==> src/rtl/c3po_egress_arb.sv <==
// c3po_egress_arb
//   Packet-atomic round-robin arbiter. Merges PORTS_P per-port unpacker flit
//   streams (32-byte flits) into a single registered egress stream. A port
//   that wins at SOP owns the egress until its EOP flit is accepted.
//
// Optional feature macro: C3PO_ARB_PKT_CNT_EN (per-port forwarded packet counters)
//
// Ports
//   clk        : rising-edge clock
//   reset_L    : asynchronous active-low reset
//   in_val     : [PORTS_P]       flit valid per port
//   in_sop     : [PORTS_P]       start of packet per port
//   in_eop     : [PORTS_P]       end of packet per port
//   in_vbc     : [PORTS_P][8]    valid byte count per port
//   in_data    : [PORTS_P][256]  flit data per port
//   in_ready   : [PORTS_P]       flit accepted when in_val & in_ready
//   out_val/out_sop/out_eop/out_vbc/out_data/out_port : registered egress flit
//   out_ready  : downstream accept
//   proto_err  : [PORTS_P]       pulse for each non-SOP flit dropped while idle
//   pkt_cnt    : [PORTS_P][CNT_SIZE_P] packets forwarded per port (zero unless macro)
module c3po_egress_arb #(
    parameter int PORTS_P    = 4,
    parameter int CNT_SIZE_P = 8
) (
    input  logic                                 clk,
    input  logic                                 reset_L,
    input  logic [PORTS_P-1:0]                   in_val,
    input  logic [PORTS_P-1:0]                   in_sop,
    input  logic [PORTS_P-1:0]                   in_eop,
    input  logic [PORTS_P-1:0][7:0]              in_vbc,
    input  logic [PORTS_P-1:0][255:0]            in_data,
    output logic [PORTS_P-1:0]                   in_ready,
    output logic                                 out_val,
    output logic                                 out_sop,
    output logic                                 out_eop,
    output logic [7:0]                           out_vbc,
    output logic [255:0]                         out_data,
    output logic [$clog2(PORTS_P)-1:0]           out_port,
    input  logic                                 out_ready,
    output logic [PORTS_P-1:0]                   proto_err,
    output logic [PORTS_P-1:0][CNT_SIZE_P-1:0]   pkt_cnt
);

    localparam int PW = $clog2(PORTS_P);
    typedef logic [PW-1:0] port_t;

    typedef enum logic {
        S_IDLE = 1'b0,
        S_LOCK = 1'b1
    } state_t;

    state_t              r_state;
    port_t               r_lock_port;
    port_t               r_rr_ptr;
    logic                r_out_val;
    logic                r_out_sop;
    logic                r_out_eop;
    logic [7:0]          r_out_vbc;
    logic [255:0]        r_out_data;
    port_t               r_out_port;
    logic [PORTS_P-1:0]  r_proto_err;

    logic                w_acc;
    logic                w_locked;
    logic [PORTS_P-1:0]  w_req;
    logic [PORTS_P-1:0]  w_drop;
    logic                w_gnt_vld;
    port_t               w_gnt;
    int unsigned         w_scan_idx;
    port_t               w_sel;
    logic                w_xfer;
    logic                w_sel_eop;

    function automatic port_t next_port(input port_t p);
        return (int'(p) == PORTS_P - 1) ? '0 : port_t'(p + 1'b1);
    endfunction

    assign w_acc     = !r_out_val | out_ready;
    assign w_locked  = (r_state == S_LOCK);
    assign w_req     = in_val & in_sop;
    assign w_drop    = w_locked ? '0 : (in_val & ~in_sop);

    // Round-robin scan starting at r_rr_ptr, wrapping modulo PORTS_P.
    always_comb begin
        w_gnt_vld  = 1'b0;
        w_gnt      = '0;
        w_scan_idx = 0;
        for (int unsigned k = 0; k < unsigned'(PORTS_P); k++) begin
            w_scan_idx = (int'(r_rr_ptr) + k) % unsigned'(PORTS_P);
            if (!w_gnt_vld && w_req[w_scan_idx]) begin
                w_gnt_vld = 1'b1;
                w_gnt     = port_t'(w_scan_idx);
            end
        end
    end

    assign w_sel     = w_locked ? r_lock_port : w_gnt;
    assign w_xfer    = w_acc & (w_locked ? in_val[r_lock_port] : w_gnt_vld);
    assign w_sel_eop = in_eop[w_sel];

    // Drops are accepted regardless of the output stage; the granted port
    // always has SOP set, so it never overlaps the drop mask.
    always_comb begin
        in_ready = w_drop;
        if (w_locked) begin
            in_ready[r_lock_port] = w_acc;
        end else if (w_gnt_vld) begin
            in_ready[w_gnt] = w_acc;
        end
    end

    always_ff @(posedge clk or negedge reset_L) begin
        if (!reset_L) begin
            r_state     <= S_IDLE;
            r_lock_port <= '0;
            r_rr_ptr    <= '0;
            r_out_val   <= 1'b0;
            r_out_sop   <= 1'b0;
            r_out_eop   <= 1'b0;
            r_out_vbc   <= '0;
            r_out_data  <= '0;
            r_out_port  <= '0;
            r_proto_err <= '0;
        end else begin
            r_proto_err <= w_drop;
            if (w_acc) begin
                r_out_val <= w_xfer;
                if (w_xfer) begin
                    r_out_sop  <= !w_locked;
                    r_out_eop  <= w_sel_eop;
                    r_out_vbc  <= in_vbc[w_sel];
                    r_out_data <= in_data[w_sel];
                    r_out_port <= w_sel;
                end
            end
            if (w_xfer) begin
                case (r_state)
                    S_IDLE: begin
                        if (w_sel_eop) begin
                            r_rr_ptr <= next_port(w_gnt);
                        end else begin
                            r_state     <= S_LOCK;
                            r_lock_port <= w_gnt;
                        end
                    end
                    S_LOCK: begin
                        if (w_sel_eop) begin
                            r_state  <= S_IDLE;
                            r_rr_ptr <= next_port(r_lock_port);
                        end
                    end
                    default: r_state <= S_IDLE;
                endcase
            end
        end
    end

    assign out_val   = r_out_val;
    assign out_sop   = r_out_sop;
    assign out_eop   = r_out_eop;
    assign out_vbc   = r_out_vbc;
    assign out_data  = r_out_data;
    assign out_port  = r_out_port;
    assign proto_err = r_proto_err;

`ifdef C3PO_ARB_PKT_CNT_EN
    logic [PORTS_P-1:0][CNT_SIZE_P-1:0] r_pkt_cnt;

    always_ff @(posedge clk or negedge reset_L) begin
        if (!reset_L) begin
            r_pkt_cnt <= '0;
        end else if (w_xfer && w_sel_eop) begin
            r_pkt_cnt[w_sel] <= r_pkt_cnt[w_sel] + 1'b1;
        end
    end

    assign pkt_cnt = r_pkt_cnt;
`else
    assign pkt_cnt = '0;
`endif

endmodule

==> config.mk <==
export PLATFORM = asap7
export DESIGN_NAME = c3po_egress_arb
export DESIGN_NICKNAME = d
export VERILOG_FILES = /design/src/rtl/c3po_egress_arb.sv
export SDC_FILE = /design/constraint.sdc
export NUM_CORES = 1
export LEC_CHECK = 0
export ABC_AREA = 1
export BUFFER_PORTS_ARGS = -buffer_cell BUFx2_ASAP7_75t_R
export CORE_AREA = 1 1 46.2 46.4
export CORNER = TC
export CTS_CLUSTER_SIZE = 12
export DETAILED_ROUTE_END_ITERATION = 8
export DIE_AREA = 0 0 47.2 47.4
export GPL_ROUTABILITY_DRIVEN = 0
export SETUP_SLACK_MARGIN = 10.0
export SLEW_MARGIN = 5
export SYNTH_ARGS = -nofsm -noshare
export SYNTH_HDL_FRONTEND = slang
export SYNTH_SLANG_ARGS = --single-unit
==> constraint.sdc <==
# times in ps, capacitances in fF
create_clock -name clk -period 530 [get_ports clk]
set_input_delay 53 -clock clk [delete_from_list [all_inputs] [get_ports clk]]
set_output_delay 53 -clock clk [all_outputs]
set_load 10 [all_outputs]
==> results.json, run 1 <==
{
  "fin_setup_tns_ps": 0,
  "finalCoreUtilization": 0.2727,
  "finalClockSkew_ps": 8.572,
  "wl_m4_mm": 3.151,
  "io_pins": 1380,
  "drc_errors": 0,
  "power_density_nw_per_um2": 17970,
  "dp.cells": 4863,
  "htreeDepth": 1,
  "die_w_um": 47.20,
  "num_rows": 167,
  "cp-start-kind": "flip-flop",
  "die_area_um2": 2237,
  "track_usage": 0.1072,
  "clk_latency_ps": 91,
  "cts_tree": "done",
  "synth.top_cell.area_share": 0.3065,
  "yosys.area.top_type": "DFFASRHQNx1",
  "finalHoldViolCount": 0,
  "power_leakage_nw": 425.2,
  "drtIter0Drc": 796,
  "cts_sinks": 278,
  "first_pass_iters": 4,
  "crit_fanout": 47,
  "setup_viol": 0,
  "cts_buffers": 27,
  "cp.required_ps": 607,
  "yosys_register_bits": 278,
  "crit_path_end_kind": "flip-flop",
  "wl_mm": 20.94,
  "path_cells": "BUFx6f, XOR2x2, OAI21x1, NAND2x2, NAND3x1, NAND2x1, AOI21x1, NOR2x2, BUFx6f, BUFx6f, BUFx12f, NOR2x1, BUFx2, OR3x1, BUFx2, NAND2x1, BUFx2",
  "initial_core_util": 0.1689,
  "crit_arrival_ps": 594,
  "grt_max_degree": 77,
  "synth_area_um2": 343.8,
  "wirelength_m2_mm": 6.451,
  "area_growth_pct": 61.44,
  "first_global_vias": 37310,
  "synth_warnings": 1,
  "finalMaxSlewViolations": 0,
  "postRouteAntennaNets": 0,
  "core_area_um2": 2036,
  "avgSynthCellArea_um2": 0.1174,
  "fmax_mhz": 1935,
  "fin_ws_ps": 13.13,
  "cap_viol_max_count": 0,
  "vias_per_cell": 6.833,
  "final_nets": 6620,
  "clock-root-buffer": "BUFx16f",
  "hpwl_mm": 17.21,
  "worstSetupPathType": "reg2reg",
  "crit_family": "buffers and inverters",
  "dr_wl_m3_mm": 9.085,
  "grt_pass1_wl_mm": 27.68,
  "cts_buffer_depth": 3,
  "final_common_cell": "BUFx2",
  "vias": 40780,
  "slew_headroom": 0.02493,
  "port_buffers": 1347,
  "synth_area_leaders": "DFFASRHQNx1, NOR2x1, AOI21x1",
  "cpPeakStageDelay_ps": 75,
  "synth_cell_types": 31,
  "gr-total-overflow": 0,
  "critPathSlowestCell": "DFFASRHQNx1",
  "fin_crit_ps": 516.9,
  "die_h_um": 47.40,
  "final_cell_count_no_fill": 5968,
  "holdCritPathClass": "in2reg",
  "diodes": 0,
  "vdd_drop_max_v": 0.005456,
  "rsz0062_at_grt": "yes",
  "ys_seq_area_frac": 0.3065,
  "worst_pin_slew_ps": 312.0,
  "layout-drive-gt1-share": 0.4980,
  "clkTransAtPathRegs_ps": 14,
  "cp_num_buf_inv": 7,
  "min_period_over_period": 0.9752,
  "status": "completed",
  "wl_per_cell_um": 3.509,
  "pre_cts_ws_ps": 17.94,
  "mostFrequentLayoutCells": "BUFx2, NOR2x1, INVx1",
  "netlist_instances": 2929
}
-- worst reg2reg max path, stage by stage (launching register included) --
cell,delay [ps]
DFFASRHQNx1,75
BUFx6f,32
XOR2x2,43
OAI21x1,20
NAND2x2,22
NAND3x1,18
NAND2x1,16
AOI21x1,19
NOR2x2,28
BUFx6f,27
BUFx6f,24
BUFx12f,32
NOR2x1,49
BUFx2,23
OR3x1,28
BUFx2,20
NAND2x1,11
BUFx2,18
-- synthesized netlist by cell type (all sizes together) --
library cell    n
NOR2          508
INV           306
AOI21         289
DFFASRHQN     278
BUF           275
OR3           250
OAI21         242
NAND2         241
AO21          181
OA21          159
AND3          116
AOI22          66
NAND3           6
AND4            2
AO221           2
NOR3            2
AND2            1
OAI22           1
TIEHI           1
TIELO           1
XNOR2           1
XOR2            1
-- registers in the layout, summed over array words and instances, names as in the netlist --
register,flops
out_val,1
r_rr_ptr,2
proto_err,4
out_eop,1
out_vbc,8
out_port,2
r_lock_port,2
r_state,1
out_data,256
out_sop,1
-- report_power, final --
part | internal, W | switching (W) | total [W]
clock network | 0.000495 | 0.000279 | 0.000774
logic | 0.00295 | 0.00483 | 0.00778
registers | 0.00114 | 0.000285 | 0.00142
-- per-layer routing --
metal,share of wire,vias up,GRT usage
M1,-,14520,-
M2,0.31,21580,0.2048
M3,0.43,3731,0.1986
M4,0.15,926,0.06052
M5,0.11,14,0.06765
M6,0.000048,8,0.00002770
M7,0.00067,-,0.0006122
-- logic make-up (layout without fill, tap and decap cells) --
logic type	Yosys count	after routing	synth area share
AND/OR/NAND/NOR	1126	1126	0.2889
AO/OA/AOI/OAI	940	940	0.3026
buffers and inverters	581	2894	0.1007
flip-flops	278	278	0.3065
other	2	310	0.0002544
XOR/XNOR	2	2	0.0009329
-- worst paths after layout --
check / slack [ps] / start / to / cells past startpoint
max: 13 / r_rr_ptr[0] / out_data[123] / 17
min: 4 / in_data[226] / out_data[226] / 4
max reg2reg: 13 / r_rr_ptr[0] / out_data[123] / 17
min reg2reg: 59 / out_data[246] / out_data[246] / 1
max in group asynchronous: 354 / reset_L / out_data[95] / 5
min in group asynchronous: 20 / reset_L / out_data[210] / 4
-- stage by stage --
step           hold WS, ps  power [W]  cell area [um2]
3_3_place_gp         58.42   0.008147            462.9
6_report             4.282   0.009974            555.1
5_1_grt            0.05985    0.01034            555.1
3_5_place_dp         58.08   0.008182            462.9
4_1_cts             -32.87   0.009874            547.0
2_1_floorplan        31.84   0.006653            357.3
-- layout make-up --
type,instances,area (um2)
clock buffer,28,11.53
timing repair buffer,2558,194.4
inverter,306,13.68
tie,310,13.56
tap,418,12.19
fill,9349,1480
sequential,278,105.4
multi-input combinational,2068,203.8
clock inverter,2,0.4957
-- what timing repair did --
action / in CTS / in global routing
gates cloned: 0 / 2
gates resized for setup: 10 / 21
setup buffers: 4 / 22
pin swaps: 0 / 5
endpoints found under the hold margin: 324 / 65
setup endpoints to repair: 4 / 92
hold buffers: 981 / 66
Note: power is estimated with default switching activity, not from simulation.
==> run 2: changes to the inputs <==
--- a/config.mk
+++ b/config.mk
@@ -13,6 +13,7 @@
 export DETAILED_ROUTE_END_ITERATION = 8
 export DIE_AREA = 0 0 47.2 47.4
 export GPL_ROUTABILITY_DRIVEN = 0
+export HOLD_SLACK_MARGIN = 8.0
 export SETUP_SLACK_MARGIN = 10.0
 export SLEW_MARGIN = 5
 export SYNTH_ARGS = -nofsm -noshare
==> results.json, run 2 (same netlist as run 1, synthesis figures left out) <==
{
  "grt_max_degree": 77,
  "r2r_slack_ps": 18,
  "power_leakage_nw": 438.9,
  "nFillCells": 9367,
  "clkTransAtPathRegs_ps": 13,
  "dp.cells": 4863,
  "worst_pin_slew_ps": 257.7,
  "setup_viol": 0,
  "wl_per_cell_um": 3.458,
  "finalMaxSlewViolations": 0,
  "mostFrequentLayoutCells": "BUFx2, NOR2x1, INVx1",
  "status": "completed",
  "gr-total-overflow": 0,
  "largest_reg_flops": 256,
  "r2r_start": "r_rr_ptr[0]",
  "die_area_um2": 2237,
  "worst-r2r-cell-count": 17,
  "fin_ws_ps": 17.89,
  "first_pass_iters": 5,
  "clk_latency_ps": 90,
  "crit_path_end_kind": "flip-flop",
  "rsz0062_at_grt": "yes",
  "pwr-share-clk": 0.076,
  "vias_per_cell": 6.798,
  "track_usage": 0.1071,
  "fin_setup_tns_ps": 0,
  "io_pins": 1380,
  "vdd_drop_max_v": 0.005464,
  "internal_power_w": 0.004693,
  "postRouteAntennaNets": 0,
  "cts_tree": "done",
  "cts_buffer_depth": 3,
  "area_growth_pct": 65.04,
  "port_buffers": 1347,
  "core_area_um2": 2036,
  "final_nets": 6780,
  "diodes": 0,
  "htreeDepth": 1,
  "wl_mm": 21.19,
  "r2r_end": "out_data[97]",
  "slew_headroom": 0.1947,
  "pwr-share-seq": 0.140,
  "hpwl_mm": 17.21,
  "fin_crit_ps": 512.1,
  "holdCritPathClass": "in2reg",
  "fmax_mhz": 1953,
  "initial_core_util": 0.1689,
  "cp-start-kind": "flip-flop",
  "final_common_cell": "BUFx2",
  "first_global_vias": 37420,
  "cap_viol_max_count": 0,
  "worstSetupEndpoint": "out_data[97]",
  "worstSetupPathType": "reg2reg",
  "drtIter0Drc": 653,
  "die_w_um": 47.20,
  "vias": 41660,
  "cts_buffers": 27,
  "cts_sinks": 278,
  "drc_errors": 0,
  "grt_pass1_wl_mm": 27.66,
  "min_period_over_period": 0.9662,
  "num_rows": 167,
  "switchingPower_w": 0.005446,
  "die_h_um": 47.40,
  "power_density_nw_per_um2": 17870,
  "layout-drive-gt1-share": 0.5121,
  "cp.required_ps": 606,
  "finalHoldViolCount": 0,
  "critPathLaunch": "r_rr_ptr[0]",
  "pwr-share-comb": 0.783,
  "crit_arrival_ps": 588,
  "swShare": 0.5371,
  "crit_fanout": 32,
  "clock-root-buffer": "BUFx16f",
  "finalClockSkew_ps": 7.690,
  "pre_cts_ws_ps": 17.94,
  "final_cell_count_no_fill": 6128
}
## run 2: changes by cell type in the layout (fill, tap and decap cells not counted)
cell | previous run | this run
BUFx16f | 3 | 4
BUFx3 | 91 | 104
BUFx2 | 2391 | 2534
BUFx12 | 0 | 1
BUFx4f | 4 | 7
BUFx8 | 1 | 3
BUFx6f | 61 | 58
INVx3 | 2 | 3
INVx4 | 2 | 1
## run 2: layout make-up
cell class	instances	area, um2	share of cell area
repair buffers	2718	206.8	0.3644
multi-input cells	2068	203.8	0.3592
flip-flops and latches	278	105.4	0.1857
inverters	306	13.66	0.02408
tie cells	310	13.56	0.02390
well taps	418	12.19	0.02148
clock buffers	28	11.53	0.02032
clock inverters	2	0.4957	0.0008736
## run 2: how the worst min path moves through the flow
| stage | start | endpoint | slack [ps] | cells past startpoint |
|---|---|---|---|---|
| global route | in_data[329] | out_data[73] | 8 | 4 |
| finish | out_ready | out_val | 10 | 4 |
| CTS | in_data[11] | out_data[11] | -37 | 4 |
| floorplan | reset_L | out_data[0] | 32 | 0 |
| detailed placement | out_data[105] | out_data[105] | 58 | 1 |
| global placement | out_data[65] | out_data[65] | 58 | 1 |
## run 2: critical path, cell delays in order (launching register included)
cell and delay [ps]:
DFFASRHQNx1 75, BUFx6f 31, XOR2x2 42, OAI21x1 19, NAND2x2 22, NAND3x1 18
NAND2x1 17, AOI21x1 19, NOR2x2 26, BUFx6f 26, BUFx6f 24, BUFx6f 35
NOR2x1 19, BUFx2 22, OR3x1 28, BUFx2 21, NAND2x1 11, BUFx2 18
## run 2: routing by layer
| layer | share of wire | routed length [um] | global-route usage |
|---|---|---|---|
| M2 | 0.31 | 6494 | 0.2016 |
| M3 | 0.43 | 9166 | 0.1973 |
| M4 | 0.15 | 3237 | 0.06337 |
| M5 | 0.11 | 2290 | 0.06994 |
| M6 | 0.00014 | 3 | 0 |
| M7 | 0 | 0 | 0 |
## run 2: power by group through the flow
stage / Clock [W] / Sequential [W] / Combinational, W
3_3_place_gp: 0 / 0.00143 / 0.00672
6_report: 0.000774 / 0.00142 / 0.00794
4_1_cts: 0.000785 / 0.00142 / 0.00765
5_1_grt: 0.000803 / 0.00144 / 0.00826
2_1_floorplan: 0 / 0.00135 / 0.00531
3_5_place_dp: 0 / 0.00143 / 0.00675
## run 2: repair_timing
item,4_1_cts,5_1_grt
pin swaps,0,9
hold endpoints to repair,353,141
cloned,0,7
hold buffers,980,211
setup buffers,4,33
endpoints found under the setup margin,4,98
## run 2: metrics by stage
step             util  area, um2  hold slack (ps)  power (W)
6_report       0.2788      567.4            10.26    0.01014
3_5_place_dp   0.2274      462.9            58.08   0.008182
2_1_floorplan       -      357.3            31.84   0.006653
5_1_grt        0.2788      567.4            8.023    0.01050
3_3_place_gp   0.2274      462.9            58.42   0.008147
4_1_cts        0.2687      547.0           -36.80   0.009849
==> run 3: changes to the inputs <==
--- a/config.mk
+++ b/config.mk
@@ -7,13 +7,16 @@
 export LEC_CHECK = 0
 export ABC_AREA = 1
 export BUFFER_PORTS_ARGS = -buffer_cell BUFx2_ASAP7_75t_R
-export CORE_AREA = 1 1 46.2 46.4
+export CELL_PAD_IN_SITES_DETAIL_PLACEMENT = 1
+export CELL_PAD_IN_SITES_GLOBAL_PLACEMENT = 2
+export CORE_AREA = 1 1 45.5 45.7
 export CORNER = TC
 export CTS_CLUSTER_SIZE = 12
 export DETAILED_ROUTE_END_ITERATION = 8
-export DIE_AREA = 0 0 47.2 47.4
+export DIE_AREA = 0 0 46.5 46.7
 export GPL_ROUTABILITY_DRIVEN = 0
 export HOLD_SLACK_MARGIN = 8.0
+export PLACE_DENSITY_LB_ADDON = 0.1
 export SETUP_SLACK_MARGIN = 10.0
 export SLEW_MARGIN = 5
 export SYNTH_ARGS = -nofsm -noshare
==> results.json, run 3 (same netlist as run 1, synthesis figures left out) <==
{
  "fin_crit_ps": 510.1,
  "num_rows": 165,
  "fmax_mhz": 1960,
  "first_pass_iters": 4,
  "crit_arrival_ps": 591,
  "holdPathStages": 4,
  "cp.required_ps": 611,
  "status": "completed",
  "hold_slack_ps": 14.94,
  "hpwl_mm": 16.11,
  "final_cell_count_no_fill": 6007,
  "crit_path_end_kind": "flip-flop",
  "vdd_drop_max_v": 0.007122,
  "htreeDepth": 1,
  "cts_buffers": 27,
  "power_leakage_nw": 430.2,
  "port_buffers": 1347,
  "cap_viol_max_count": 0,
  "grt_max_degree": 119,
  "clock-root-buffer": "BUFx16f",
  "finalMaxSlewViolations": 0,
  "finalHoldViolCount": 0,
  "gr-total-overflow": 0,
  "mostFrequentLayoutCells": "BUFx2, NOR2x1, INVx1",
  "min_from": "in_data[156]",
  "area_growth_pct": 62.67,
  "cts_tree": "done",
  "clk_latency_ps": 89,
  "r2r_start": "r_rr_ptr[0]",
  "diodes": 0,
  "hold_end": "out_data[156]",
  "critPathSlowestCell": "DFFASRHQNx1",
  "vias": 39500,
  "dp.cells": 4818,
  "worst-r2r-cell-count": 15,
  "setup_viol": 0,
  "postRouteAntennaNets": 0,
  "swShare": 0.5341,
  "internal_power_w": 0.004594,
  "min_period_over_period": 0.9624,
  "holdCritPathClass": "in2reg",
  "cp_num_buf_inv": 5,
  "fin_setup_tns_ps": 0,
  "power_w": 0.009861,
  "power_density_nw_per_um2": 17630,
  "cts_sinks": 278,
  "vias_per_cell": 6.576,
  "worst_pin_slew_ps": 218.1,
  "layout-drive-gt1-share": 0.5034,
  "cts_buffer_depth": 3,
  "pwr-share-comb": 0.780,
  "initial_core_util": 0.1737,
  "wl_mm": 20.67,
  "worstSetupPathType": "reg2reg",
  "wl_per_cell_um": 3.440,
  "rsz0062_at_grt": "yes",
  "final_common_cell": "BUFx2",
  "finalClockSkew_ps": 7.813,
  "core_area_um2": 1980,
  "drtIter0Drc": 487,
  "crit_fanout": 56,
  "cpPeakStageDelay_ps": 77,
  "largest_reg_flops": 256,
  "clkTransAtPathRegs_ps": 13,
  "r2r_end": "out_data[193]",
  "io_pins": 1380,
  "die_w_um": 46.50,
  "path_cells": "BUFx6f, XOR2x2, OAI21x1, NAND2x2, NAND3x1, NAND2x1, AOI21x1, NOR2x2, BUFx3, INVx11, BUFx24, AO21x2, AOI21x1, OAI21x1, BUFx2",
  "die_h_um": 46.70,
  "finalCoreUtilization": 0.2825,
  "crit_family": "buffers and inverters",
  "pwr-share-clk": 0.079,
  "slew_headroom": 0.3184,
  "cp-start-kind": "flip-flop",
  "drc_errors": 0,
  "pwr-share-seq": 0.140,
  "die_area_um2": 2172,
  "final_nets": 6665,
  "grt_pass1_wl_mm": 27.26,
  "r2r_slack_ps": 20,
  "switchingPower_w": 0.005267,
  "first_global_vias": 37170,
  "track_usage": 0.1089
}
==> run 3: cell types whose count changed in the layout (fill, tap and decap cells not counted), sizes merged <==
| cell | previous run | this run |
|---|---|---|
| BUF | 2746 | 2630 |
| CKINVDC | 1 | 0 |
| INV | 307 | 308 |
==> run 3: repair_timing <==
action / in CTS / in global routing
setup buffers: 4 / 18
setup endpoints to repair: 4 / 166
hold endpoints to repair: 309 / 128
pin swaps: 0 / 13
hold buffers: 971 / 161
cloned: 0 / 5
==> run 3: layer usage <==
| layer | GRT usage | wire (um) |
|---|---|---|
| M7 | 0.0003827 | 10 |
| M6 | 0 | 3 |
| M5 | 0.06341 | 2016 |
| M4 | 0.06761 | 2585 |
| M3 | 0.1896 | 8485 |
| M2 | 0.2218 | 7565 |
==> run 3: how the worst max path moves through the flow <==
stage	start	to	depth (start not counted)
after floorplan	r_rr_ptr[0]	out_data[0]	16
after global placement	r_rr_ptr[0]	out_data[213]	13
after detailed placement	r_rr_ptr[0]	out_data[220]	13
after CTS	r_rr_ptr[0]	in_ready[2]	12
after global routing	r_rr_ptr[0]	out_data[193]	15
final	r_rr_ptr[0]	out_data[193]	15
==> run 3: through the flow <==
| step | setup WS [ps] | cell area, um2 |
|---|---|---|
| 2_1_floorplan | 105.5 | 357.3 |
| 3_3_place_gp | 20.54 | 459.1 |
| 3_5_place_dp | 20.79 | 459.1 |
| 4_1_cts | 13.58 | 542.3 |
| 5_1_grt | 1.333 | 559.3 |
| 6_report | 19.91 | 559.3 |
==> run 3: layout make-up <==
type	count	area, um2
fill	12180	1421
timing repair buffer	2603	198.6
inverter	306	13.69
clock inverter	2	0.2916
tap	413	12.04
multi-input combinational	2068	204.3
sequential	278	105.4
tie	310	13.56
clock buffer	27	11.46
==> run 3: power by group through the flow <==
stage / sequential (W) / combinational (W) / clock (W)
3_3_place_gp: 0.00140 / 0.00666 / 0
3_5_place_dp: 0.00140 / 0.00666 / 0
4_1_cts: 0.00139 / 0.00754 / 0.000804
6_report: 0.00138 / 0.00769 / 0.000783
5_1_grt: 0.00141 / 0.00810 / 0.000827
2_1_floorplan: 0.00135 / 0.00531 / 0
==> run 3: worst reg2reg max path, stage by stage, from the launching register on <==
cell and delay, ps:
DFFASRHQNx1 77, BUFx6f 32, XOR2x2 41, OAI21x1 18
NAND2x2 21, NAND3x1 18, NAND2x1 16, AOI21x1 19
NOR2x2 16, BUFx3 28, INVx11 19, BUFx24 44
AO21x2 106, AOI21x1 18, OAI21x1 14, BUFx2 20
